The PDK used here is IHP SG13G2 with a modified .lib file: the timing, capacitance and power values were changed, while the .lef, .gds and wire RC files are unchanged. All results below are for the modified .lib, and differ from what the original PDK gives.

File: src/rtl/sum_ascii_framer.sv
// sum_ascii_framer: turns the 5-bit adder result into an ASCII decimal text
// frame such as "S=27\r\n" and feeds it to uart_tx one byte at a time over
// the uart_tx enable/busy handshake.
//
// Handshake with uart_tx:
//   uart_tx_en is a registered single-cycle strobe, issued only in a cycle in
//   which uart_tx_busy was seen low. uart_tx_data is valid in the strobe cycle
//   and is held unchanged until uart_tx_busy has been seen high and then low
//   again. uart_tx_busy may rise one or more cycles after the strobe.
//
// Triggering:
//   trig = send_req | (AUTO_SEND & sum_in != prev_sum), where prev_sum follows
//   sum_in every cycle. A trigger while a frame is running is remembered in a
//   one-deep queue (newest value wins) and starts the next frame straight from
//   DONE.
module sum_ascii_framer #(
    parameter bit SEND_PREFIX = 1'b1,
    parameter bit AUTO_SEND   = 1'b1,
    parameter bit EOL_CRLF    = 1'b1
) (
    input  logic       clk,
    input  logic       reset_n,
    input  logic [4:0] sum_in,
    input  logic       send_req,
    input  logic       uart_tx_busy,
    output logic       uart_tx_en,
    output logic [7:0] uart_tx_data,
    output logic       frame_busy,
    output logic       frame_done,
    output logic       pending,
    output logic [2:0] state_dbg
);

    typedef enum logic [2:0] {
        IDLE    = 3'd0,
        LOAD    = 3'd1,
        WAIT_HI = 3'd2,
        WAIT_LO = 3'd3,
        DONE    = 3'd4
    } state_t;

    // Byte positions inside the frame; the prefix shifts everything by two.
    localparam logic [2:0] TENS_IDX  = SEND_PREFIX ? 3'd2 : 3'd0;
    localparam logic [2:0] UNITS_IDX = TENS_IDX + 3'd1;
    localparam logic [2:0] CR_IDX    = UNITS_IDX + 3'd1;
    localparam logic [2:0] LAST_IDX  = EOL_CRLF ? (UNITS_IDX + 3'd2) : (UNITS_IDX + 3'd1);

    state_t     state;
    logic [4:0] prev_sum;
    logic [4:0] snapshot;
    logic [4:0] queued_sum;
    logic [2:0] idx;

    logic       trig;
    logic [1:0] tens;
    logic [4:0] units;
    logic [7:0] cur_byte;

    assign trig      = send_req | (AUTO_SEND & (sum_in != prev_sum));
    assign state_dbg = state;

    // Split the latched sum into two decimal digits without a divider.
    always_comb begin
        tens  = 2'd0;
        units = snapshot;
        if (snapshot >= 5'd30) begin
            tens  = 2'd3;
            units = snapshot - 5'd30;
        end else if (snapshot >= 5'd20) begin
            tens  = 2'd2;
            units = snapshot - 5'd20;
        end else if (snapshot >= 5'd10) begin
            tens  = 2'd1;
            units = snapshot - 5'd10;
        end
    end

    // Select the frame byte addressed by the byte index.
    always_comb begin
        cur_byte = 8'h0A;
        if (SEND_PREFIX && idx == 3'd0) begin
            cur_byte = 8'h53;
        end else if (SEND_PREFIX && idx == 3'd1) begin
            cur_byte = 8'h3D;
        end else if (idx == TENS_IDX) begin
            cur_byte = 8'h30 + {6'd0, tens};
        end else if (idx == UNITS_IDX) begin
            cur_byte = 8'h30 + {3'd0, units};
        end else if (EOL_CRLF && idx == CR_IDX) begin
            cur_byte = 8'h0D;
        end
    end

    // Frame sequencer: trigger capture, byte handshake and one-deep request queue.
    always_ff @(posedge clk or negedge reset_n) begin
        if (!reset_n) begin
            state        <= IDLE;
            uart_tx_en   <= 1'b0;
            uart_tx_data <= 8'h00;
            frame_busy   <= 1'b0;
            frame_done   <= 1'b0;
            pending      <= 1'b0;
            prev_sum     <= 5'd0;
            snapshot     <= 5'd0;
            queued_sum   <= 5'd0;
            idx          <= 3'd0;
        end else begin
            prev_sum   <= sum_in;
            uart_tx_en <= 1'b0;
            frame_done <= 1'b0;
            case (state)
                IDLE: begin
                    if (trig) begin
                        snapshot   <= sum_in;
                        idx        <= 3'd0;
                        frame_busy <= 1'b1;
                        state      <= LOAD;
                    end
                end
                LOAD: begin
                    if (trig) begin
                        pending    <= 1'b1;
                        queued_sum <= sum_in;
                    end
                    uart_tx_data <= cur_byte;
                    if (!uart_tx_busy) begin
                        uart_tx_en <= 1'b1;
                        state      <= WAIT_HI;
                    end
                end
                WAIT_HI: begin
                    if (trig) begin
                        pending    <= 1'b1;
                        queued_sum <= sum_in;
                    end
                    if (uart_tx_busy) begin
                        state <= WAIT_LO;
                    end
                end
                WAIT_LO: begin
                    if (trig) begin
                        pending    <= 1'b1;
                        queued_sum <= sum_in;
                    end
                    if (!uart_tx_busy) begin
                        if (idx == LAST_IDX) begin
                            frame_done <= 1'b1;
                            frame_busy <= 1'b0;
                            state      <= DONE;
                        end else begin
                            idx   <= idx + 3'd1;
                            state <= LOAD;
                        end
                    end
                end
                DONE: begin
                    // A trigger arriving right now is newer than anything queued.
                    if (trig || pending) begin
                        snapshot   <= trig ? sum_in : queued_sum;
                        pending    <= 1'b0;
                        idx        <= 3'd0;
                        frame_busy <= 1'b1;
                        state      <= LOAD;
                    end else begin
                        state <= IDLE;
                    end
                end
                default: begin
                    state <= IDLE;
                end
            endcase
        end
    end

endmodule
File: config.mk
export PLATFORM = ihp-sg13g2
export DESIGN_NAME = sum_ascii_framer
export DESIGN_NICKNAME = d
export VERILOG_FILES = /design/src/rtl/sum_ascii_framer.sv
export SDC_FILE = /design/constraint.sdc
export NUM_CORES = 1
export LEC_CHECK = 0
export BUFFER_PORTS_ARGS = -buffer_cell sg13g2_buf_4
export CORE_ASPECT_RATIO = 1.2
export CORE_MARGIN = 35
export CORE_UTILIZATION = 55
export CTS_CLUSTER_SIZE = 4
export DETAILED_ROUTE_END_ITERATION = 6
export HOLD_SLACK_MARGIN = 0.08
export LIB_FILES = /design/modified/sg13g2_stdcell_typ_1p20V_25C.lib
export PLACE_DENSITY = 0.88
export SLEW_MARGIN = 20
export SYNTH_ARGS = -nofsm -noshare
export SYNTH_HDL_FRONTEND = slang
export SYNTH_SLANG_ARGS = --single-unit
export TNS_END_PERCENT = 10
File: constraint.sdc
create_clock -name clk -period 2.6 [get_ports clk]
set_input_delay 0.52 -clock clk [delete_from_list [all_inputs] [get_ports clk]]
set_output_delay 0.52 -clock clk [all_outputs]
set_load 0.02 [all_outputs]
File: ihp-sg13g2_excerpts/config.mk
# Some lines of ihp-sg13g2/config.mk
# A value set with ?= is a default, which the design's own settings replace.
export DONT_USE_CELLS += \
sg13g2_lgcp_1 \
sg13g2_sighold \
sg13g2_slgcp_1 \
sg13g2_dfrbp_2
export IO_PLACER_V ?= Metal2
export IO_PLACER_H ?= Metal3
export CORE_MARGIN ?= 17.5
export PLACE_DENSITY ?= 0.65
export MIN_ROUTING_LAYER    ?= Metal2
export MAX_ROUTING_LAYER    ?= Metal5
File: ihp-sg13g2_excerpts/tech.lef
# Some lines of ihp-sg13g2/lef/sg13g2_tech.lef
LAYER Metal2
  TYPE ROUTING ;
  DIRECTION VERTICAL ;
  PITCH 0.48 ;
  WIDTH 0.20 ;
END Metal2
LAYER Metal3
  TYPE ROUTING ;
  DIRECTION HORIZONTAL ;
  PITCH 0.42 ;
  WIDTH 0.20 ;
END Metal3
LAYER Metal4
  TYPE ROUTING ;
  DIRECTION VERTICAL ;
  PITCH 0.48 ;
  WIDTH 0.20 ;
END Metal4
LAYER Metal5
  TYPE ROUTING ;
  DIRECTION HORIZONTAL ;
  PITCH 0.42 ;
  WIDTH 0.20 ;
END Metal5
# Some lines of ihp-sg13g2/lef/sg13g2_stdcell.lef
SITE CoreSite
  CLASS CORE ;
  SIZE 0.48 BY 3.78 ;
END CoreSite
File: ihp-sg13g2_excerpts/setRC.tcl
# Some lines of ihp-sg13g2/setRC.tcl
# kohm/um and pF/um, for estimates until the routed wires are extracted.
set_layer_rc -layer Metal2 -resistance 2.53519E-03 -capacitance 1.69121E-04
set_layer_rc -layer Metal3 -resistance 1.54329E-03 -capacitance 1.82832E-04
set_layer_rc -layer Metal4 -resistance 6.31424E-04 -capacitance 1.66454E-04
set_layer_rc -layer Metal5 -resistance 6.84051E-04 -capacitance 8.57431E-05
set_wire_rc -signal -resistance 2.07259E-03 -capacitance 1.73072E-04
set_wire_rc -clock -resistance 2.48603E-03 -capacitance 1.44812E-04
File: ihp-sg13g2_excerpts/modified/cells.lib
/* Modified .lib (not the original IHP SG13G2 values) */
/* An excerpt, not the whole library; the values are the modified ones that the flow read. It holds,
   for a selection of cell families, the type with the most instances after synthesis (run 1). Some
   cells of the worst setup path after layout (run 1) are included. Delay tables are given for some
   arcs of that path, cut to the rows and columns near its slews and loads. Of an arc's conditions,
   only those that set its delay on the path are kept. The other tables are samples, cut to their
   first index points. Other cells, attributes and tables are omitted. */
/* /design/modified/sg13g2_stdcell_typ_1p20V_25C.lib (modified) */
library (sg13g2_stdcell_typ_1p20V_25C) {
  delay_model : table_lookup;
  capacitive_load_unit (1,pf);
  leakage_power_unit : "1pW";
  time_unit : "1ns";
  voltage_unit : "1V";
  input_threshold_pct_fall : 50;
  input_threshold_pct_rise : 50;
  nom_voltage : 1.2;
  output_threshold_pct_fall : 50;
  output_threshold_pct_rise : 50;
  slew_lower_threshold_pct_fall : 20;
  slew_lower_threshold_pct_rise : 20;
  slew_upper_threshold_pct_fall : 80;
  slew_upper_threshold_pct_rise : 80;
  power_lut_template (POWER_7x7ds1) {
    variable_1 : input_transition_time;
    variable_2 : total_output_net_capacitance;
  }
  lu_table_template (TIMING_DELAY_7x7ds1) {
    variable_1 : input_net_transition;
    variable_2 : total_output_net_capacitance;
  }
  power_lut_template (passive_POWER_7x1ds1) {
    variable_1 : input_transition_time;
  }
  cell (sg13g2_a21oi_1) {
    area : 9.072;
    cell_leakage_power : 75.5548;
    pin (Y) {
      direction : "output";
      function : "!((A1*A2)+B1)";
      max_capacitance : 0.3;
      timing () {
        related_pin : "A1";
        timing_sense : negative_unate;
        timing_type : combinational;
        cell_rise (TIMING_DELAY_7x7ds1) {
          index_1 ("0.0186, 0.0966, 0.174");
          index_2 ("0.001, 0.0234");
          values ( \
            "0.0267388, 0.101861", \
            "0.0414092, 0.120362", \
            "0.0494399, 0.135918" \
          );
        }
      }
    }
    pin (A1) {
      direction : "input";
      capacitance : 0.00304406;
      rise_capacitance : 0.00301578;
      fall_capacitance : 0.00307234;
    }
    pin (A2) {
      direction : "input";
      capacitance : 0.00307998;
      rise_capacitance : 0.00312678;
      fall_capacitance : 0.00303319;
    }
    pin (B1) {
      direction : "input";
      capacitance : 0.00290707;
      rise_capacitance : 0.00297829;
      fall_capacitance : 0.00283587;
    }
  }
  cell (sg13g2_and2_1) {
    area : 9.072;
    cell_leakage_power : 78.4377;
    pin (X) {
      direction : "output";
      function : "(A*B)";
      max_capacitance : 0.3;
      timing () {
        related_pin : "A";
        timing_sense : positive_unate;
        timing_type : combinational;
        cell_rise (TIMING_DELAY_7x7ds1) {
          index_1 ("0.0186, 0.0966, 0.174");
          index_2 ("0.001, 0.0234, 0.039");
          values ( \
            "0.0371266, 0.0756459, 0.10012", \
            "0.0551528, 0.0942172, 0.118648", \
            "0.0669822, 0.106509, 0.131067" \
          );
        }
      }
    }
    pin (A) {
      direction : "input";
      capacitance : 0.00259341;
      rise_capacitance : 0.00259526;
      fall_capacitance : 0.00259155;
    }
    pin (B) {
      direction : "input";
      capacitance : 0.00258684;
      rise_capacitance : 0.00264129;
      fall_capacitance : 0.00253239;
    }
  }
  cell (sg13g2_buf_1) {
    area : 7.2576;
    cell_leakage_power : 65.087;
    pin (X) {
      direction : "output";
      function : "A";
      max_capacitance : 0.3;
    }
    pin (A) {
      direction : "input";
      capacitance : 0.00251236;
      rise_capacitance : 0.00254493;
      fall_capacitance : 0.0024798;
    }
  }
  cell (sg13g2_buf_4) {
    area : 14.5152;
    pin (X) {
      direction : "output";
      function : "A";
      max_capacitance : 1.2;
      timing () {
        related_pin : "A";
        timing_sense : positive_unate;
        timing_type : combinational;
        cell_fall (TIMING_DELAY_7x7ds1) {
          index_1 ("0.0186, 0.0966, 0.174");
          index_2 ("0.001, 0.0936");
          values ( \
            "0.0455846, 0.0924516", \
            "0.0728869, 0.12049", \
            "0.0909032, 0.140029" \
          );
        }
      }
    }
    pin (A) {
      direction : "input";
      capacitance : 0.00410939;
      rise_capacitance : 0.00428371;
      fall_capacitance : 0.00393507;
    }
  }
  cell (sg13g2_dfrbpq_1) {
    area : 48.9888;
    cell_leakage_power : 260.363;
    pin (Q) {
      direction : "output";
      function : "IQ";
      max_capacitance : 0.3;
      timing () {
        related_pin : "CLK";
        timing_sense : non_unate;
        timing_type : rising_edge;
        cell_rise (TIMING_DELAY_7x7ds1) {
          index_1 ("0.0186, 0.0966");
          index_2 ("0.001, 0.0234");
          values ( \
            "0.112545, 0.15952", \
            "0.139596, 0.186985" \
          );
        }
      }
    }
    pin (CLK) {
      direction : "input";
      capacitance : 0.00288047;
      rise_capacitance : 0.00308812;
      fall_capacitance : 0.0026382;
      internal_power () {
        rise_power (passive_POWER_7x1ds1) {
          index_1 ("0.0186, 0.0966");
          values ( \
            "0.0108259, 0.0104473" \
          );
        }
      }
    }
    pin (D) {
      direction : "input";
      capacitance : 0.0014764;
      rise_capacitance : 0.00146591;
      fall_capacitance : 0.00148691;
    }
    pin (RESET_B) {
      direction : "input";
      capacitance : 0.00529013;
      rise_capacitance : 0.00530045;
      fall_capacitance : 0.00528152;
    }
    ff (IQ,IQN) {
      clear : "RESET_B'";
      clocked_on : "CLK";
      next_state : "D";
    }
  }
  cell (sg13g2_inv_1) {
    area : 5.4432;
    cell_leakage_power : 29.6115;
    pin (Y) {
      direction : "output";
      function : "!(A)";
      max_capacitance : 0.3;
      timing () {
        related_pin : "A";
        timing_sense : negative_unate;
        timing_type : combinational;
        cell_rise (TIMING_DELAY_7x7ds1) {
          index_1 ("0.0186, 0.0966, 0.174");
          index_2 ("0.001, 0.0234");
          values ( \
            "0.0108993, 0.0449954", \
            "0.0211117, 0.0675109", \
            "0.0262134, 0.0853459" \
          );
        }
      }
    }
    pin (A) {
      direction : "input";
      capacitance : 0.00286745;
      rise_capacitance : 0.0029192;
      fall_capacitance : 0.00281571;
    }
  }
  cell (sg13g2_mux2_1) {
    area : 18.144;
    cell_leakage_power : 140.413;
    pin (X) {
      direction : "output";
      function : "(!S*A0)+(S*A1)";
      max_capacitance : 0.3;
      timing () {
        related_pin : "S";
        timing_sense : negative_unate;
        timing_type : combinational;
        when : "(A0 * !A1)";
        cell_fall (TIMING_DELAY_7x7ds1) {
          index_1 ("0.174, 0.3294");
          index_2 ("0.001, 0.0234");
          values ( \
            "0.121758, 0.163266", \
            "0.140983, 0.182551" \
          );
        }
      }
      internal_power () {
        related_pin : "S";
        rise_power (POWER_7x7ds1) {
          index_1 ("0.0186, 0.0966");
          index_2 ("0.001, 0.0234, 0.039");
          values ( \
            "0.00980291, 0.010214, 0.0102437", \
            "0.00970426, 0.0100945, 0.0101575" \
          );
        }
      }
    }
    pin (A0) {
      direction : "input";
      capacitance : 0.00336447;
      rise_capacitance : 0.00341584;
      fall_capacitance : 0.00331308;
    }
    pin (A1) {
      direction : "input";
      capacitance : 0.00349038;
      rise_capacitance : 0.00354155;
      fall_capacitance : 0.00343921;
    }
    pin (S) {
      direction : "input";
      capacitance : 0.00611088;
      rise_capacitance : 0.00616687;
      fall_capacitance : 0.00605488;
    }
  }
  cell (sg13g2_nand2_1) {
    area : 7.2576;
    cell_leakage_power : 60.1217;
    pin (Y) {
      direction : "output";
      function : "!(A*B)";
      max_capacitance : 0.3;
    }
    pin (A) {
      direction : "input";
      capacitance : 0.00360741;
      rise_capacitance : 0.00365955;
      fall_capacitance : 0.00355528;
    }
    pin (B) {
      direction : "input";
      capacitance : 0.00372265;
      rise_capacitance : 0.00387004;
      fall_capacitance : 0.00357525;
    }
  }
  cell (sg13g2_nand2_2) {
    area : 10.8864;
    pin (Y) {
      direction : "output";
      function : "!(A*B)";
      max_capacitance : 0.6;
      timing () {
        related_pin : "A";
        timing_sense : negative_unate;
        timing_type : combinational;
        cell_fall (TIMING_DELAY_7x7ds1) {
          index_1 ("0.0186, 0.0966");
          index_2 ("0.001, 0.0468");
          values ( \
            "0.0247055, 0.114353", \
            "0.0433111, 0.151198" \
          );
        }
      }
    }
    pin (A) {
      direction : "input";
      capacitance : 0.00698952;
      rise_capacitance : 0.00710528;
      fall_capacitance : 0.00687379;
    }
    pin (B) {
      direction : "input";
      capacitance : 0.00714141;
      rise_capacitance : 0.00744039;
      fall_capacitance : 0.00684244;
    }
  }
  cell (sg13g2_nor2_1) {
    area : 7.2576;
    cell_leakage_power : 41.4618;
    pin (Y) {
      direction : "output";
      function : "!(A+B)";
      max_capacitance : 0.3;
    }
    pin (A) {
      direction : "input";
      capacitance : 0.003588;
      rise_capacitance : 0.00355437;
      fall_capacitance : 0.00362163;
    }
    pin (B) {
      direction : "input";
      capacitance : 0.00344449;
      rise_capacitance : 0.00353147;
      fall_capacitance : 0.0033575;
    }
  }
  cell (sg13g2_nor4_2) {
    area : 21.7728;
    pin (Y) {
      direction : "output";
      function : "!(A+B+C+D)";
      max_capacitance : 0.6;
      timing () {
        related_pin : "B";
        timing_sense : negative_unate;
        timing_type : combinational;
        cell_rise (TIMING_DELAY_7x7ds1) {
          index_1 ("0.0186, 0.0966, 0.174");
          index_2 ("0.001, 0.0468, 0.078");
          values ( \
            "0.054265, 0.194417, 0.288519", \
            "0.0672037, 0.208033, 0.302323", \
            "0.0756248, 0.218862, 0.313352" \
          );
        }
      }
    }
    pin (A) {
      direction : "input";
      capacitance : 0.00679548;
      rise_capacitance : 0.00671697;
      fall_capacitance : 0.00687397;
    }
    pin (B) {
      direction : "input";
      capacitance : 0.00674625;
      rise_capacitance : 0.00672578;
      fall_capacitance : 0.00676671;
    }
    pin (C) {
      direction : "input";
      capacitance : 0.00669303;
      rise_capacitance : 0.00672618;
      fall_capacitance : 0.00665988;
    }
    pin (D) {
      direction : "input";
      capacitance : 0.00653008;
      rise_capacitance : 0.00674804;
      fall_capacitance : 0.00631213;
    }
  }
  cell (sg13g2_o21ai_1) {
    area : 9.072;
    cell_leakage_power : 67.1192;
    pin (Y) {
      direction : "output";
      function : "!((A1+A2)*B1)";
      max_capacitance : 0.3;
      timing () {
        related_pin : "A2";
        timing_sense : negative_unate;
        timing_type : combinational;
        cell_rise (TIMING_DELAY_7x7ds1) {
          index_1 ("0.0186, 0.0966");
          index_2 ("0.039, 0.0648, 0.108");
          values ( \
            "0.213666, 0.330731, 0.526188", \
            "0.237413, 0.354556, 0.550462" \
          );
        }
      }
      internal_power () {
        related_pin : "B1";
        rise_power (POWER_7x7ds1) {
          index_1 ("0.0186, 0.0966, 0.174");
          index_2 ("0.001, 0.0234");
          values ( \
            "0.00300348, 0.00391429", \
            "0.00273149, 0.00349569", \
            "0.00299445, 0.00323915" \
          );
        }
      }
    }
    pin (A1) {
      direction : "input";
      capacitance : 0.00502361;
      rise_capacitance : 0.00516163;
      fall_capacitance : 0.00488559;
    }
    pin (A2) {
      direction : "input";
      capacitance : 0.00497749;
      rise_capacitance : 0.00525603;
      fall_capacitance : 0.00469895;
    }
    pin (B1) {
      direction : "input";
      capacitance : 0.00478235;
      rise_capacitance : 0.00491643;
      fall_capacitance : 0.00464826;
    }
  }
  cell (sg13g2_or2_1) {
    area : 9.072;
    cell_leakage_power : 54.0006;
    pin (X) {
      direction : "output";
      function : "(A+B)";
      max_capacitance : 0.3;
      timing () {
        related_pin : "A";
        timing_sense : positive_unate;
        timing_type : combinational;
        cell_rise (TIMING_DELAY_7x7ds1) {
          index_1 ("0.0186, 0.0966, 0.174");
          index_2 ("0.001, 0.0234, 0.039");
          values ( \
            "0.0434024, 0.0942026, 0.127646", \
            "0.0720184, 0.123222, 0.156706", \
            "0.0904727, 0.142345, 0.175798" \
          );
        }
      }
    }
    pin (A) {
      direction : "input";
      capacitance : 0.0029625;
      rise_capacitance : 0.00295116;
      fall_capacitance : 0.00297383;
    }
    pin (B) {
      direction : "input";
      capacitance : 0.00275654;
      rise_capacitance : 0.00281875;
      fall_capacitance : 0.00269432;
    }
  }
  cell (sg13g2_tielo) {
    area : 7.2576;
    cell_leakage_power : 32.3949;
    pin (L_LO) {
      direction : "output";
      function : "0";
    }
  }
  cell (sg13g2_xor2_1) {
    area : 14.5152;
    cell_leakage_power : 85.0158;
    pin (X) {
      direction : "output";
      function : "(A^B)";
      max_capacitance : 0.3;
      timing () {
        related_pin : "A";
        timing_sense : positive_unate;
        timing_type : combinational;
        when : "!B";
        cell_fall (TIMING_DELAY_7x7ds1) {
          index_1 ("0.0186, 0.0966");
          index_2 ("0.001, 0.0234, 0.039");
          values ( \
            "0.0771381, 0.131287, 0.162452", \
            "0.102592, 0.157634, 0.188953" \
          );
        }
      }
    }
    pin (A) {
      direction : "input";
      capacitance : 0.0074114;
      rise_capacitance : 0.00749961;
      fall_capacitance : 0.00732318;
    }
    pin (B) {
      direction : "input";
      capacitance : 0.00662494;
      rise_capacitance : 0.00672963;
      fall_capacitance : 0.00652024;
    }
  }
}
The following results are with the modified .lib, not the original.
[After elaboration in Yosys (flattened, before gate mapping)]
Index checks and enable logic that the tools add are counted.
Storage, ports and cells
  flip-flop bits (word level): 33
  latch bits: 0
  RAM bits: 0
  memory bits (read-only): 0
  bits of input ports: 9
  output and inout port bits: 15
  memories kept: 0
Cells by class
  add/subtract/negate cells: 6
  $mul: 0
  divide/modulo/power cells: 0
  magnitude comparators: 3
  eq/ne operators: 18
  shift operators: 0
  mux-type cells: 39
  bitwise gates (word level): 1
  reduce and logical (&&, ||, !) cells: 12
Operator list (count)
  $mux 3: 10
  $mux 5: 6
  $mux 7: 4
  $pmux 3 s5: 1
  $ne 2x2->1 const B: 7
  $eq 3x2->1 const B: 4
  $mux 1: 12
  $ge 5x5->1 const B: 2
  $pmux 5 s2: 1
  $reduce_and 5->1: 2
  $sub 5x5->5 const B: 2
  $eq 3x3->1 const B: 3
  $pmux 3 s3: 1
  $add 6x2->7 const A: 1
  $add 6x5->7 const A: 1
  $eq 3x1->1 const B: 2
  $logic_not 3->1: 2
  $reduce_and 3->1: 2
  $ge 5x4->1 const B: 1
  $ne 5x5->1: 1
  $sub 5x4->5 const B: 1
  $mux 2: 2
  $reduce_and 4->1: 1
  $reduce_bool 2->1: 2
  8 further kinds: 8

[Longest topological paths before layout]
Gate-level depths: netlist (run 1).
  word-level depth: 9
  depth in mapped cells: 6

[Worst setup path after synthesis (run 1)]
OpenSTA, ideal clock, no wires.
  path kind: input port to flip-flop
  start point: input sum_in[0]
  end point: register snapshot[3]
  data arrival time: 1.130 ns
  data required time: 2.515 ns
  slack: 1.385 ns
  stages on the path: 5
  path through: xor2_1 -> nor4_2 -> nand2_2 -> o21ai_1 -> mux2_1
Between the ends
  word-level cells in the longest chain between the ends: 5
  elaborated cells on any way between the ends: 9
  those cells by class: 3 x eq/ne; 3 x mux; 1 x bitwise; 2 x reduce/logical
RTL lines
  from (decl): RTL line 23  | input logic [4:0] sum_in,
  $ne 5x5->1 (*): RTL line 59  | assign trig = send_req | (AUTO_SEND & (sum_in != prev_sum));
  $or 1x1->1 (*): RTL line 59
  $mux 5 or $logic_or 1x1->1 (tied branches)
  $mux 5 or $ne 2x2->1 (tied branches)
  $pmux 5 s2 or $reduce_and 3->1 (tied branches)
  to (signal assigned): RTL line 114  | snapshot <= sum_in;
  to (signal assigned): RTL line 159  | snapshot <= trig ? sum_in : queued_sum;
  to (decl): RTL line 50  | logic [4:0] snapshot;
Every way passes the cells marked *; elsewhere a longest branch is shown, timed or not. The select of a mux whose other input is x is not followed.
A chain may end at the register's enable or synchronous reset.

[Worst setup path after layout (run 1)]
  start point: input sum_in[0]
  end point: register snapshot[2]
Same word-level chain as after synthesis.

[Use of the excerpt's cells after synthesis (run 1)]
Cells by type
  dfrbpq_1: count 32, area of all instances 1567.6 um2
  o21ai_1: count 20, area of all instances 181.4 um2
  mux2_1: count 17, area of all instances 308.4 um2
  buf_1: count 9, area of all instances 65.3 um2
  nand2_1: count 8, area of all instances 58.1 um2
  nor2_1: count 8, area of all instances 58.1 um2
  a21oi_1: count 7, area of all instances 63.5 um2
  xor2_1: count 5, area of all instances 72.6 um2
  and2_1: count 4, area of all instances 36.3 um2
  inv_1: count 4, area of all instances 21.8 um2
  or2_1: count 3, area of all instances 27.2 um2
  nor4_2: count 1, area of all instances 21.8 um2
  buf_4: count 1, area of all instances 14.5 um2
  nand2_2: count 1, area of all instances 10.9 um2
  tielo: count 1, area of all instances 7.3 um2
  types not in the excerpt (11): count 32, area of all instances 350.0 um2
  all cells: count 153, area of all instances 2864.8 um2

[Slew, load and delay along the final worst setup path (run 1)]
With extracted wires. A load is pins plus wire; the timer also models wire resistance, so a delay can differ from the table's value at that load.
Launch
  path kind: input port to flip-flop
  input arrival: 0.5200 ns
Arc by arc
  buf_4: pins A -> X, edges fall -> fall, input wire delay 0.0001 ns, input slew 0.0002 ns, fanout 4, load capacitance 0.0197 pF, arc delay 0.0485 ns, arrival at the output 0.5686 ns
  xor2_1: pins A -> X, edges fall -> fall, input wire delay 0.0002 ns, input slew 0.0208 ns, fanout 1, load capacitance 0.0074 pF, arc delay 0.0932 ns, arrival at the output 0.6620 ns
  nor4_2: pins B -> Y, edges fall -> rise, input wire delay 0.0000 ns, input slew 0.0546 ns, fanout 3, load capacitance 0.0155 pF, arc delay 0.1048 ns, arrival at the output 0.7668 ns
  nand2_2: pins A -> Y, edges rise -> fall, input wire delay 0.0002 ns, input slew 0.0946 ns, fanout 5, load capacitance 0.0269 pF, arc delay 0.1033 ns, arrival at the output 0.8702 ns
  o21ai_1: pins A2 -> Y, edges fall -> rise, input wire delay 0.0002 ns, input slew 0.0885 ns, fanout 6, load capacitance 0.0426 pF, arc delay 0.2510 ns, arrival at the output 1.1214 ns
  mux2_1: pins S -> X, edges rise -> fall, input wire delay 0.0004 ns, input slew 0.2892 ns, fanout 1, load capacitance 0.0022 pF, arc delay 0.1382 ns, arrival at the output 1.2601 ns
End of the path
  data arrival time: 1.2601 ns
  data required time: 2.6714 ns
  slack: 1.4113 ns

The following results are with the modified .lib, not the original.
==> summary by stage, run 1 <==
Logic synthesis
After synthesis, the largest area contributor takes up 54.72% of total cell area. The portion of netlist area occupied by mux cells is 10.77%. The mean instance size in the synthesized netlist is 18.73 µm². The xor/xnor cell area share of the yosys netlist is 3.547%. In the post-synthesis netlist, the biggest area contributors are sg13g2_dfrbpq_1, sg13g2_mux2_1, sg13g2_o21ai_1. For this run, the number of Yosys warnings is 1. The number of instances in the synthesized netlist is 153. The post-synth net total is 162.

Summing the areas of all compound-gate instances in the mapped netlist gives 11.90% of the synthesized area. The simple logic cell fraction of the synthesized area is 15.26%. The cell area that synthesis handed to floorplanning was 2865 µm². After synthesis, the largest family of logic cells by area is simple AND/OR/NAND/NOR gates. The proportion of synthesized chip area in sequential cells is 54.72%. The number of register bits inferred by synthesis is 32.

The cell type with the largest total area after synthesis is sg13g2_dfrbpq_1. The number of distinct library cells after synthesis is 26.

Route
The total via count in the routed design is 1178. The total wire length is 4988 µm. Before antenna repair, the detailed router went through 4 iterations. After the first detailed-routing iteration, the DRC count stood at 56.

Dividing the detail-routed wire length by the instance count gives 27.41 µm. After detailed routing, the Metal4 layer carries 187 µm of wire. For this block, wires on Metal2 add up to 2780 µm. The DRC violation count after routing is 0. The detailed-route vias per instance is 6.473. Wire segments on Metal3 add up to 2020 µm in the final route. The count of antenna-violating nets left after detailed routing is 0.

Pwr
The largest vdd supply drop is 6142 µV. The net switching fraction of the power is 28.61%. The static leakage is 71.47 nW.

The power density of the placed cells is 595.4 nW/µm². The combinational fraction of design power is 36.9%. In this run, flip-flops and latches consume 50.6% of the power. Cell internal power was estimated by the tool at 0.001400 W. The switching power is 0.0005610 W. The clock network fraction of design power is 12.5%.

Cells and area
With fillers left out, the area of the finished cells amounts to 3293 µm². The proportion of layout cells with a drive suffix above 1 is 18.13%. The number of nets at the end of the flow is 193. Compared with the post-synthesis result, the final layout area differs by 14.95%. The antenna diode count is 0.

Floorplanning
The initial cell density of the core is 57.63%. 24 I/O pins were placed. The flow inserted 0 tap cells.

The die extent in x is 135.9 µm. Measured along the y axis, the die boundary spans 149.1 µm. The floorplan step defined a die boundary enclosing 20260 µm². The initialized floorplan defines 20 standard-cell rows. The standard cell core area is 4971 µm².

Setup path
STA classifies the critical path startpoint as a primary input. Data on the critical path is required at its endpoint by 2.67 ns. The internal reg-to-reg setup slack is 1.64 ns. Data arrives at the worst endpoint at 1.26 ns. The origin of the critical flop-to-flop path is state_dbg[1]. The path depth of the worst reg2reg path is 5.

The largest fanout on the critical path is 6. The delay of the slowest critical-path stage is 0.25 ns. The signal on the critical path passes through buf_4 > xor2_1 > nor4_2 > nand2_2 > o21ai_1 > mux2_1. The critical-path cell with the highest stage delay is sg13g2_o21ai_1. The worst flop-to-flop path endpoint is idx[2].

The capturing element type of the critical path is a flip-flop. By startpoint and endpoint, the worst setup path is classified as primary input to flip-flop.

Job
The number of max-capacitance violations reported is 0.

Hold path
The hold-critical path endpoint is uart_tx_data[3]. Counting instances, the worst hold path has a depth of 1. The beginning of the worst hold path is uart_tx_data[3]. In this run the worst hold path is classified as flip-flop to flip-flop.

Timing
Derived from the worst setup path, the maximum achievable clock frequency is 841.3 MHz. The max-fanout violation count came to 0. The shortest clock period the worst path allows after layout is 1.189 ns. Setup repair after global routing left no endpoint under its margin. The count of final max-slew check failures is 0. The setup-violating endpoint count in the final report is 0. Summed over all failing endpoints, the final setup total negative slack is 0 ns. For the pin with the worst max-slew slack, the measured transition is 0.3241 ns.

In this run the tightest slew margin relative to its limit is 87.07%. The portion of the clock cycle consumed by the worst path in the final layout is 45.72%. On the final layout, the worst clock skew is 0.002967 ns. The final number of hold-violating endpoints is 0.

Global route
The initial antenna violation count is 0. The first global-routing pass estimated 7776 µm of wire. The via count of the first global-routing pass was 1185. For this run the aggregate overflow at the end of global routing stands at 0. For this run, the total global-route usage over all layers was measured as 3.554%. Entering global routing, the biggest net connects 9 pins.

Status
The run finished with clean final reports.

Placement
In this run the tool buffered the top-level ports with 22 buffer cells. The placed cell area is 3163 µm². The congestion estimate from routability-driven global placement came to 0.4925. The detailed placer's ending HPWL is 3913 µm.

CTS
The clock root buffer is sg13g2_buf_4. After clock tree synthesis, the flow added hold-fix buffers numbering 0. Clock-pin slew was measured on the worst setup and hold paths at 0.02 ns. The clock tree from TritonCTS is built.

The TritonCTS sink count is 32. Once the clock tree was built, the resizer swapped 0 gates to a different size. In this run the number of H-tree levels came out at 3.

Counting the buffers created by CTS gives 9. The count of buffers added by post-CTS timing repair for setup is 0. At the later pin of the worst-skew pair, clock insertion delay measures 0.15 ns.

The largest buffer count on any clock path is 2.
## per-stage QoR
step	hold slack [ns]	setup slack [ns]	utilization, %	power [W]	std cells
floorplan	0.2048	1.385	-	0.001509	153
global placement	0.1988	1.277	63.61	0.001687	173
detailed placement	0.2006	1.243	63.61	0.001721	173
CTS	0.2055	1.410	66.24	0.001975	182
global route	0.2086	1.376	66.24	0.002067	182
finish	0.2033	1.411	66.24	0.001961	182
## registers in the layout, indices dropped and copies added (netlist names)
register / flops
uart_tx_en: 1
pending: 1
prev_sum: 5
snapshot: 5
uart_tx_data: 7
queued_sum: 5
state_dbg: 3
frame_busy: 1
frame_done: 1
idx: 3
## routing by layer
metal	GRT usage, %	vias up	share of wire [%]
Metal2	9.414	532	56
Metal5	0	-	0
Metal3	5.234	27	40
Metal1	-	619	-
Metal4	0	0	3.7
## cells in the mapped netlist, drive strengths merged
| cell type | instances |
|---|---|
| nor4 | 6 |
| nand2 | 9 |
| nor3 | 1 |
| and3 | 1 |
| mux2 | 17 |
| xor2 | 5 |
| buf | 10 |
| a21o | 3 |
| xnor2 | 2 |
| inv | 4 |
| a22oi | 4 |
| dfrbpq | 32 |
| nand3b | 2 |
| and2 | 4 |
| and4 | 1 |
| nand2b | 5 |
| nor2b | 7 |
| or2 | 3 |
| tielo | 1 |
| o21ai | 20 |
| nor2 | 8 |
| a21oi | 7 |
| a221oi | 1 |
## power by group through the flow
stage	combinational (W)	clock [W]	sequential (W)
floorplan	0.000518	0	0.000991
global placement	0.000700	0	0.000987
detailed placement	0.000724	0	0.000996
CTS	0.000730	0.000253	0.000993
global route	0.000785	0.000273	0.00101
finish	0.000724	0.000245	0.000992
## how the worst max path moves through the flow
stage,startpoint,end,slack [ns],depth (start not counted)
global route,sum_in[0],snapshot[3],1.38,6
detailed placement,sum_in[0],snapshot[3],1.24,6
finish,sum_in[0],snapshot[2],1.41,6
floorplan,sum_in[0],snapshot[3],1.39,5
CTS,sum_in[0],snapshot[2],1.41,6
global placement,sum_in[0],snapshot[2],1.28,6
## area by class of cell
type                            count  area (µm²)
Inverter                            4       21.77
Clock buffer                        9       130.6
Fill cell                         230        1678
Timing Repair Buffer               30       377.4
Tie cell                            1       7.258
Sequential cell                    32        1568
Multi-Input combinational cell    106        1188
## cell families (layout without fill, tap and decap cells)
| logic type | Yosys count | count (layout) |
|---|---|---|
| muxes | 17 | 17 |
| AOI/OAI and AO/OA | 35 | 35 |
| and+or+nand+nor | 47 | 47 |
| xor gates and xnor gates | 7 | 7 |
| buffers and inverters | 14 | 43 |
| DFF | 32 | 32 |
| other | 1 | 1 |
## placed cells by master, fill, tap and decap left out
cell type,synthesis,routed
sg13g2_nand3b_1,2,2
sg13g2_and3_1,1,1
sg13g2_inv_1,4,4
sg13g2_buf_1,9,8
sg13g2_a221oi_1,1,1
sg13g2_nor3_1,1,1
sg13g2_mux2_1,17,17
sg13g2_nor4_2,1,1
sg13g2_or2_1,3,3
sg13g2_dfrbpq_1,32,32
sg13g2_nor4_1,5,5
sg13g2_tielo,1,1
sg13g2_xor2_1,5,5
sg13g2_and4_1,1,1
sg13g2_a21oi_1,7,7
sg13g2_and2_1,4,4
sg13g2_buf_4,1,31
sg13g2_nand2b_1,5,5
sg13g2_xnor2_1,2,2
sg13g2_a22oi_1,4,4
sg13g2_o21ai_1,20,20
sg13g2_nand2_1,8,8
sg13g2_nor2_1,8,8
sg13g2_nand2_2,1,1
sg13g2_nor2b_1,7,7
sg13g2_a21o_1,3,3
## worst max-delay path: cells and delay by family
kind | cells | cell delay (ns)
AO/OA/AOI/OAI | 1 | 0.25
AND/OR/NAND/NOR | 2 | 0.20
buffers and inverters | 1 | 0.05
multiplexers | 1 | 0.14
XOR/XNOR | 1 | 0.09
Note: power is estimated with default switching activity, not from simulation.
==> inputs of run 2 (changes only) <==
- clock period: 2.6 -> 1.15 ns (I/O delays scaled with it)
The following results are with the modified .lib, not the original.
==> run 2 against run 1 <==
Sequential cell count unchanged; largest cell class unchanged; global-route usage down 0.070 points; critical endpoint is now idx[2]; combinational power rose by 120%; core utilization increased by 0.15 points.
==> summary by stage, run 2 (synthesized netlist as in run 1, its figures left out) <==
Status
The run finished with clean final reports.

Setup path
The depth of the critical timing path with buffers and inverters included is 5 (-1). STA classifies the critical path startpoint as a flip-flop. The slowest stage of the critical path is the sg13g2_nand3b_1 cell. The worst setup path category is flip-flop to flip-flop. The delay of the slowest critical-path stage is 0.22 ns (-0.03 ns). The internal reg-to-reg setup slack is 0.27 ns (-1.37 ns). Walking the worst path, the cells encountered are nand3b_1 > or2_1 > a22oi_1 > o21ai_1 > mux2_1. The critical path capture point is idx[2]. The data arrival time of the critical path is 0.95 ns (-0.31 ns). The largest fanout on the critical path is 6 (unchanged). The capturing element type of the critical path is a flip-flop. The most critical setup path has its startpoint at state_dbg[1]. The worst flop-to-flop path endpoint is idx[2]. The path depth of the worst reg2reg path is 5 (unchanged). The kind of cell adding the most delay to the critical path is simple AND/OR/NAND/NOR gates. The data required time at the worst endpoint is 1.22 ns (-1.45 ns).

The origin of the critical flop-to-flop path is state_dbg[1]. The combined buffer and inverter count along the critical path is 0 (-1).

Floorplanning
The initial cell density of the core is 57.63% (unchanged). The top-level port count came to 24 (unchanged). The total number of placement rows came to 20 (unchanged). The vertical die dimension is 149.1 µm (unchanged). The tap cell count is 0 (unchanged).

The area enclosed by the die boundary is 20260 µm² (unchanged). The standard cell core area came to 4971 µm² (unchanged). The die extent in x is 135.9 µm (unchanged).

Hold path
The class of the tightest hold or removal check is primary input to flip-flop.

CTS
The maximum level of the CTS H-tree is 3 (unchanged). Clock tree synthesis selected as its root buffer the cell sg13g2_buf_4. The clock transition at the register clock pins on the worst setup and hold paths after CTS is 0.03 ns (about the same). The largest buffer count on any clock path is 2 (unchanged). The TritonCTS sink count was 32 (unchanged).

The clock tree from TritonCTS is built. The latest clock arrival within the worst-skew pair is 0.15 ns (about the same). The total CTS buffers is 9 (unchanged). The count of buffers added by post-CTS timing repair for setup is 0 (unchanged). The hold-fix buffer count after cts is 0 (unchanged). The quantity of gates resized following cts is 0 (unchanged).

Cells and area
The most common cell after layout, fill and taps aside is sg13g2_dfrbpq_1. The antenna diode count was 0 (unchanged). The number of flip-flops under the largest register name came to 7 (unchanged). The cell area after layout is 3300 µm² (+0.22%). The area of all sequential standard cells was 1568 µm² (unchanged).

The proportion of layout cells with a drive suffix above 1 was 18.03% (-0.099 points). The area growth from synthesis to layout is 15.20%. The final instance count without filler cells came to 183 (+0.55%). The number of nets at the end of the flow is 194 (+0.52%). The footprint of the multi-input gates was 1188 µm² (unchanged). Ranked by flip-flop count, first place goes to uart_tx_data.

The share of the core filled with cells is 66.39% (+0.15 points). The filler cell count in the final layout came to 229 (-0.43%). The library cells used most frequently in the layout, excluding fill and tap cells, are sg13g2_dfrbpq_1, sg13g2_buf_4, sg13g2_o21ai_1.

Pwr
The clock network fraction of design power is 12.6% (about the same). The internal portion of total power is 0.003168 W (+130%). The switching power is 0.001274 W (+130%).

The power density of the placed cells came to 1346 nW/µm² (+130%). The largest vdd supply drop was 21170 µV (+240%). The net switching fraction of the power is 28.68% (+0.067 points). The static leakage is 71.09 nW (-0.53%). The fraction of power consumed by sequential logic is 51.0% (+0.4 points). The combinational fraction of design power is 36.4% (-0.5 points).

Route
The detailed-route vias per instance is 6.317 (-2.4%). The iteration-0 DRC count of the detailed router is 59 (+5.4%). The count of antenna-violating nets left after detailed routing was 0 (unchanged).

The number of detailed-route iterations in the first pass is 4 (unchanged). The routed wire length per instance is 27.10 µm (-1.1%). The total wire length is 4960 µm (-0.56%).

The total via count in the routed design is 1156 (-1.9%). The DRC violation count after routing is 0 (unchanged).

Global route
The initial antenna violation count is 0 (unchanged). The maximum number of pins on one net before global-route repair is 9 (unchanged). The aggregate global routing overflow is 0 (unchanged). The overall fraction of global-route tracks in use came to 3.484% (-0.070 points). The via count of the first global-routing pass is 1169 (-1.4%).

The first-pass GRT wire length is 7675 µm (-1.3%).

Timing
The accumulated negative setup slack was 0 ns (unchanged). The max-fanout violation count is 0 (unchanged). The setup-violating endpoint count in the final report came to 0 (unchanged). The worst slew margin relative to its limit is 87.73% (+0.66 points). The shortest clock period the worst path allows after layout is 0.8805 ns.

Based on the critical path, the design can be clocked at up to 1136 MHz. The count of final max-slew check failures is 0 (unchanged). The final critical-path setup slack is 0.2695 ns (-1.142 ns).

The slew at the pin with the worst max-slew slack was 0.3077 ns (-0.01644 ns). The portion of the clock cycle consumed by the worst path in the final layout is 76.56%. The final number of hold-violating endpoints was 0 (unchanged).

The final setup skew was 0.004856 ns (+0.001889 ns). Setup repair after global routing left no endpoint under its margin.

Placement
The count of input and output buffers is 22 (unchanged). The global placer's final weighted congestion came to 0.4940 (+0.30%). The cell total after placement is 174 (+0.58%).

The worst setup slack after placement is 0.1225 ns (-1.120 ns). The placed cell area came to 3170 µm² (+0.23%). The detailed placer's ending HPWL was 3997 µm (+2.2%).

Job
The number of max-capacitance violations reported is 0 (unchanged).
-- run 2: per-layer routing --
metal	vias to the layer above	GRT usage (%)	wire, µm
Metal1	620	-	-
Metal2	519	9.009	2859
Metal3	17	5.305	2031
Metal4	0	0	69
Metal5	-	0	0
-- run 2: power groups by stage --
stage	clock, W	combinational, W	sequential [W]
CTS	0.000573	0.00163	0.00227
floorplan	0	0.00117	0.00224
global route	0.000613	0.00175	0.00230
detailed placement	0	0.00163	0.00227
finish	0.000562	0.00162	0.00226
global placement	0	0.00157	0.00225
-- run 2: per-stage QoR --
step / hold slack, ns / total power (W)
after floorplan: 0.2048 / 0.003411
after global placement: 0.1990 / 0.003820
after detailed placement: 0.2025 / 0.003898
after CTS: 0.1412 / 0.004471
after global routing: 0.1362 / 0.004656
final: 0.1472 / 0.004442
-- run 2: worst min path at each step --
stage	start	end	slack [ns]	cells after the start
5_1_grt	sum_in[3]	prev_sum[3]	0.14	1
3_3_place_gp	frame_busy	frame_busy	0.20	2
6_report	sum_in[3]	prev_sum[3]	0.15	1
2_1_floorplan	snapshot[0]	snapshot[0]	0.20	1
3_5_place_dp	uart_tx_data[6]	uart_tx_data[6]	0.20	1
4_1_cts	sum_in[3]	prev_sum[3]	0.14	1
-- run 2: cell type report --
cell class | count | share of cell area [%]
clock buffer | 9 | 3.958
inverter | 4 | 0.6597
multi-input combinational | 106 | 36.01
sequential | 32 | 47.50
tie | 1 | 0.2199
timing repair buffer | 31 | 11.65
==> inputs of run 3 (changes only) <==
- CORE_UTILIZATION: 55 -> 51
- PLACE_DENSITY: 0.88 -> 0.86
- clock period: 1.15 -> 0.8 ns (I/O delays scaled with it)
The following results are with the modified .lib, not the original.
==> run 3 against run 2 <==
Cell count is 9.8% higher; maximum frequency grew 17%; clock skew shrank 0.0029 ns; largest cell class unchanged; highest routed layer unchanged.
==> summary by stage, run 3 (synthesized netlist as in run 1, its figures left out) <==
Cells and area
The register ranked first by flip-flop count is uart_tx_data. The proportion of layout cells with a drive suffix above 1 is 17.91% (-0.12 points). The area growth from synthesis to layout is 20.96%. The area of all sequential standard cells is 1569 µm² (+0.12%). The filler cell count in the final layout is 252 (+10%). The number of flip-flops under the largest register name is 7 (unchanged). The antenna diode count is 0 (unchanged). The footprint of the multi-input gates is 1188 µm² (unchanged). The most common cell after layout, fill and taps aside is sg13g2_buf_4. The number of nets at the end of the flow came to 212 (+9.3%). The final instance count without filler cells is 201 (+9.8%).

The share of the core filled with cells is 67.25% (+0.87 points). The cell area after layout came to 3466 µm² (+5.0%). The top cell types in the final layout, fill and taps aside, are sg13g2_buf_4, sg13g2_dfrbpq_1, sg13g2_buf_1.

Setup path
Walking the worst path, the cells encountered are xor2_1 > nor4_2 > and4_1 > mux2_1 > mux2_1. The largest fanout on the critical path was 5 (-1). The data arrival time of the critical path is 0.83 ns (-0.12 ns). Among the stages of the critical path, the cell type that occurs most often is sg13g2_mux2_1. The startpoint class of the critical path is a flip-flop. The data required time at the worst endpoint is 0.87 ns (-0.35 ns). The worst setup path category is flip-flop to flip-flop. The delay of the slowest critical-path stage is 0.16 ns (-0.06 ns). The combined buffer and inverter count along the critical path came to 0 (unchanged). The capturing element type of the critical path is a flip-flop. The internal reg-to-reg setup slack is 0.04 ns (-0.23 ns). The startpoint identified for the worst register-to-register timing path is prev_sum[0].

For this design, the slowest cell found on the critical path is sg13g2_and4_1. The path depth of the worst reg2reg path was 5 (unchanged). The depth of the critical timing path with buffers and inverters included was 5 (unchanged). The worst flop-to-flop path endpoint is snapshot[3]. Among cell families on the critical path, the largest total delay comes from simple AND/OR/NAND/NOR gates.

Global route
The initial antenna violation count is 0 (unchanged). The via count of the first global-routing pass is 1264 (+8.1%). The Metal4 capacity usage during global routing was 0.08275% (+0.083 points). After global routing, the most crowded layer is Metal2. The Metal2 global-route usage is 9.102% (+0.093 points). The maximum number of pins on one net before global-route repair is 9 (unchanged).

The aggregate global routing overflow is 0 (unchanged). The first-pass GRT wire length is 8308 µm (+8.2%). The routing usage on Metal3 is 5.399% (+0.093 points).

The overall fraction of global-route tracks in use is 3.556% (+0.071 points).

Route
The iteration-0 DRC count of the detailed router is 102 (+73%). The number of detailed-route iterations in the first pass came to 4 (unchanged). The count of antenna-violating nets left after detailed routing was 0 (unchanged). The total via count in the routed design was 1304 (+13%).

The DRC violation count after routing is 0 (unchanged). The routed wire length per instance is 27.33 µm (+0.83%). The detailed-route vias per instance came to 6.488 (+2.7%). The total wire length came to 5493 µm (+11%).

Hold path
The path with the worst hold slack has its endpoint at uart_tx_en. The depth of the worst hold-timing path is 2 (+1). The beginning of the worst hold path is uart_tx_busy.

The worst hold path belongs to the class primary input to flip-flop.

Timing
The portion of the clock cycle consumed by the worst path in the final layout was 94.45% (+18 points). The max-fanout violation count is 0 (unchanged). The final number of hold-violating endpoints came to 0 (unchanged). The worst hold slack was 0.1032 ns (-0.04403 ns). The final setup skew is 0.001918 ns (-0.002939 ns). Setup repair after global routing left no endpoint under its margin. The slew at the pin with the worst max-slew slack is 0.1760 ns (-0.1317 ns). The worst slew margin relative to its limit is 92.98% (+5.3 points). The count of final max-slew check failures came to 0 (unchanged).

The setup-violating endpoint count in the final report is 0 (unchanged). The maximum achievable frequency was 1324 MHz (+17%). The shortest clock period the worst path allows after layout was 0.7556 ns (-0.1249 ns).

Status
The flow ran to the end, and the final reports show no timing, DRC or antenna violations.

Pwr
The total power after layout is 0.006569 W (+48%). The largest vdd supply drop is 15500 µV (-27%). The power density of the placed cells is 1896 nW/µm² (+41%).

The static leakage is 71.41 nW (+0.45%).

Floorplanning
The top-level port count is 24 (unchanged). The vertical die dimension was 152.1 µm (+2.0%). The tap cell count is 0 (unchanged). The initial cell density of the core is 55.60% (-2.0 points). The standard cell core area is 5153 µm² (+3.6%). The area enclosed by the die boundary is 21050 µm² (+3.9%). The total number of placement rows came to 20 (unchanged).

The die extent in x is 138.4 µm (+1.9%).

CTS
The clock root buffer is sg13g2_buf_4. The maximum level of the CTS H-tree came to 3 (unchanged). The latest clock arrival within the worst-skew pair came to 0.15 ns (about the same). TritonCTS built the clock tree. The total CTS buffers is 9 (unchanged). The TritonCTS sink count is 32 (unchanged). The clock transition at the register clock pins on the worst setup and hold paths after CTS is 0.03 ns (about the same).

The largest buffer count on any clock path is 2 (unchanged).

Placement
The cell total after placement is 188 (+8.0%). The count of input and output buffers is 22 (unchanged). The placed cell area was 3295 µm² (+3.9%). The global placer's final weighted congestion is 0.5105 (+3.3%). The detailed placer's ending HPWL is 4326 µm (+8.2%).

Job
The number of max-capacitance violations reported is 0 (unchanged).
==> run 3: through the flow <==
step	setup WS, ns	setup TNS [ns]
after CTS	0.03544	0
after global routing	0.004360	0
after global placement	-0.01036	-0.05002
final	0.04443	0
after floorplan	-0.05464	-0.3103
after detailed placement	-0.04226	-0.2622
==> run 3: metal layers <==
metal,up-vias,routed length (µm)
Metal1,654,-
Metal2,599,2937
Metal3,51,2253
Metal4,0,301
Metal5,-,0
==> run 3: worst max-delay path by stage <==
stage	end	from	slack [ns]
global placement	snapshot[2]	sum_in[0]	-0.01
global route	idx[2]	state_dbg[0]	0.004
CTS	idx[2]	state_dbg[1]	0.04
detailed placement	snapshot[1]	sum_in[0]	-0.04
finish	snapshot[3]	prev_sum[0]	0.04
floorplan	snapshot[3]	sum_in[0]	-0.05
==> run 3: report_power, final <==
part	internal [W]	switching, W
clock network	0.000445	0.000361
logic	0.00136	0.00117
registers	0.00286	0.000372
==> run 3: area by class of cell <==
| class | count | area share (%) |
|---|---|---|
| clock buffer | 9 | 3.770 |
| timing repair buffer | 49 | 15.81 |
| tie | 1 | 0.2094 |
| inverter | 4 | 0.6283 |
| sequential | 32 | 45.29 |
| multi-input combinational | 106 | 34.29 |
==> run 3: what timing repair did <==
action / 4_1_cts / 5_1_grt
endpoints found under the setup margin: 0 / 1
resized for setup: 0 / 1
hold buffers: 1 / 0
setup buffers: 0 / 3
hold endpoints to repair: 1 / 0
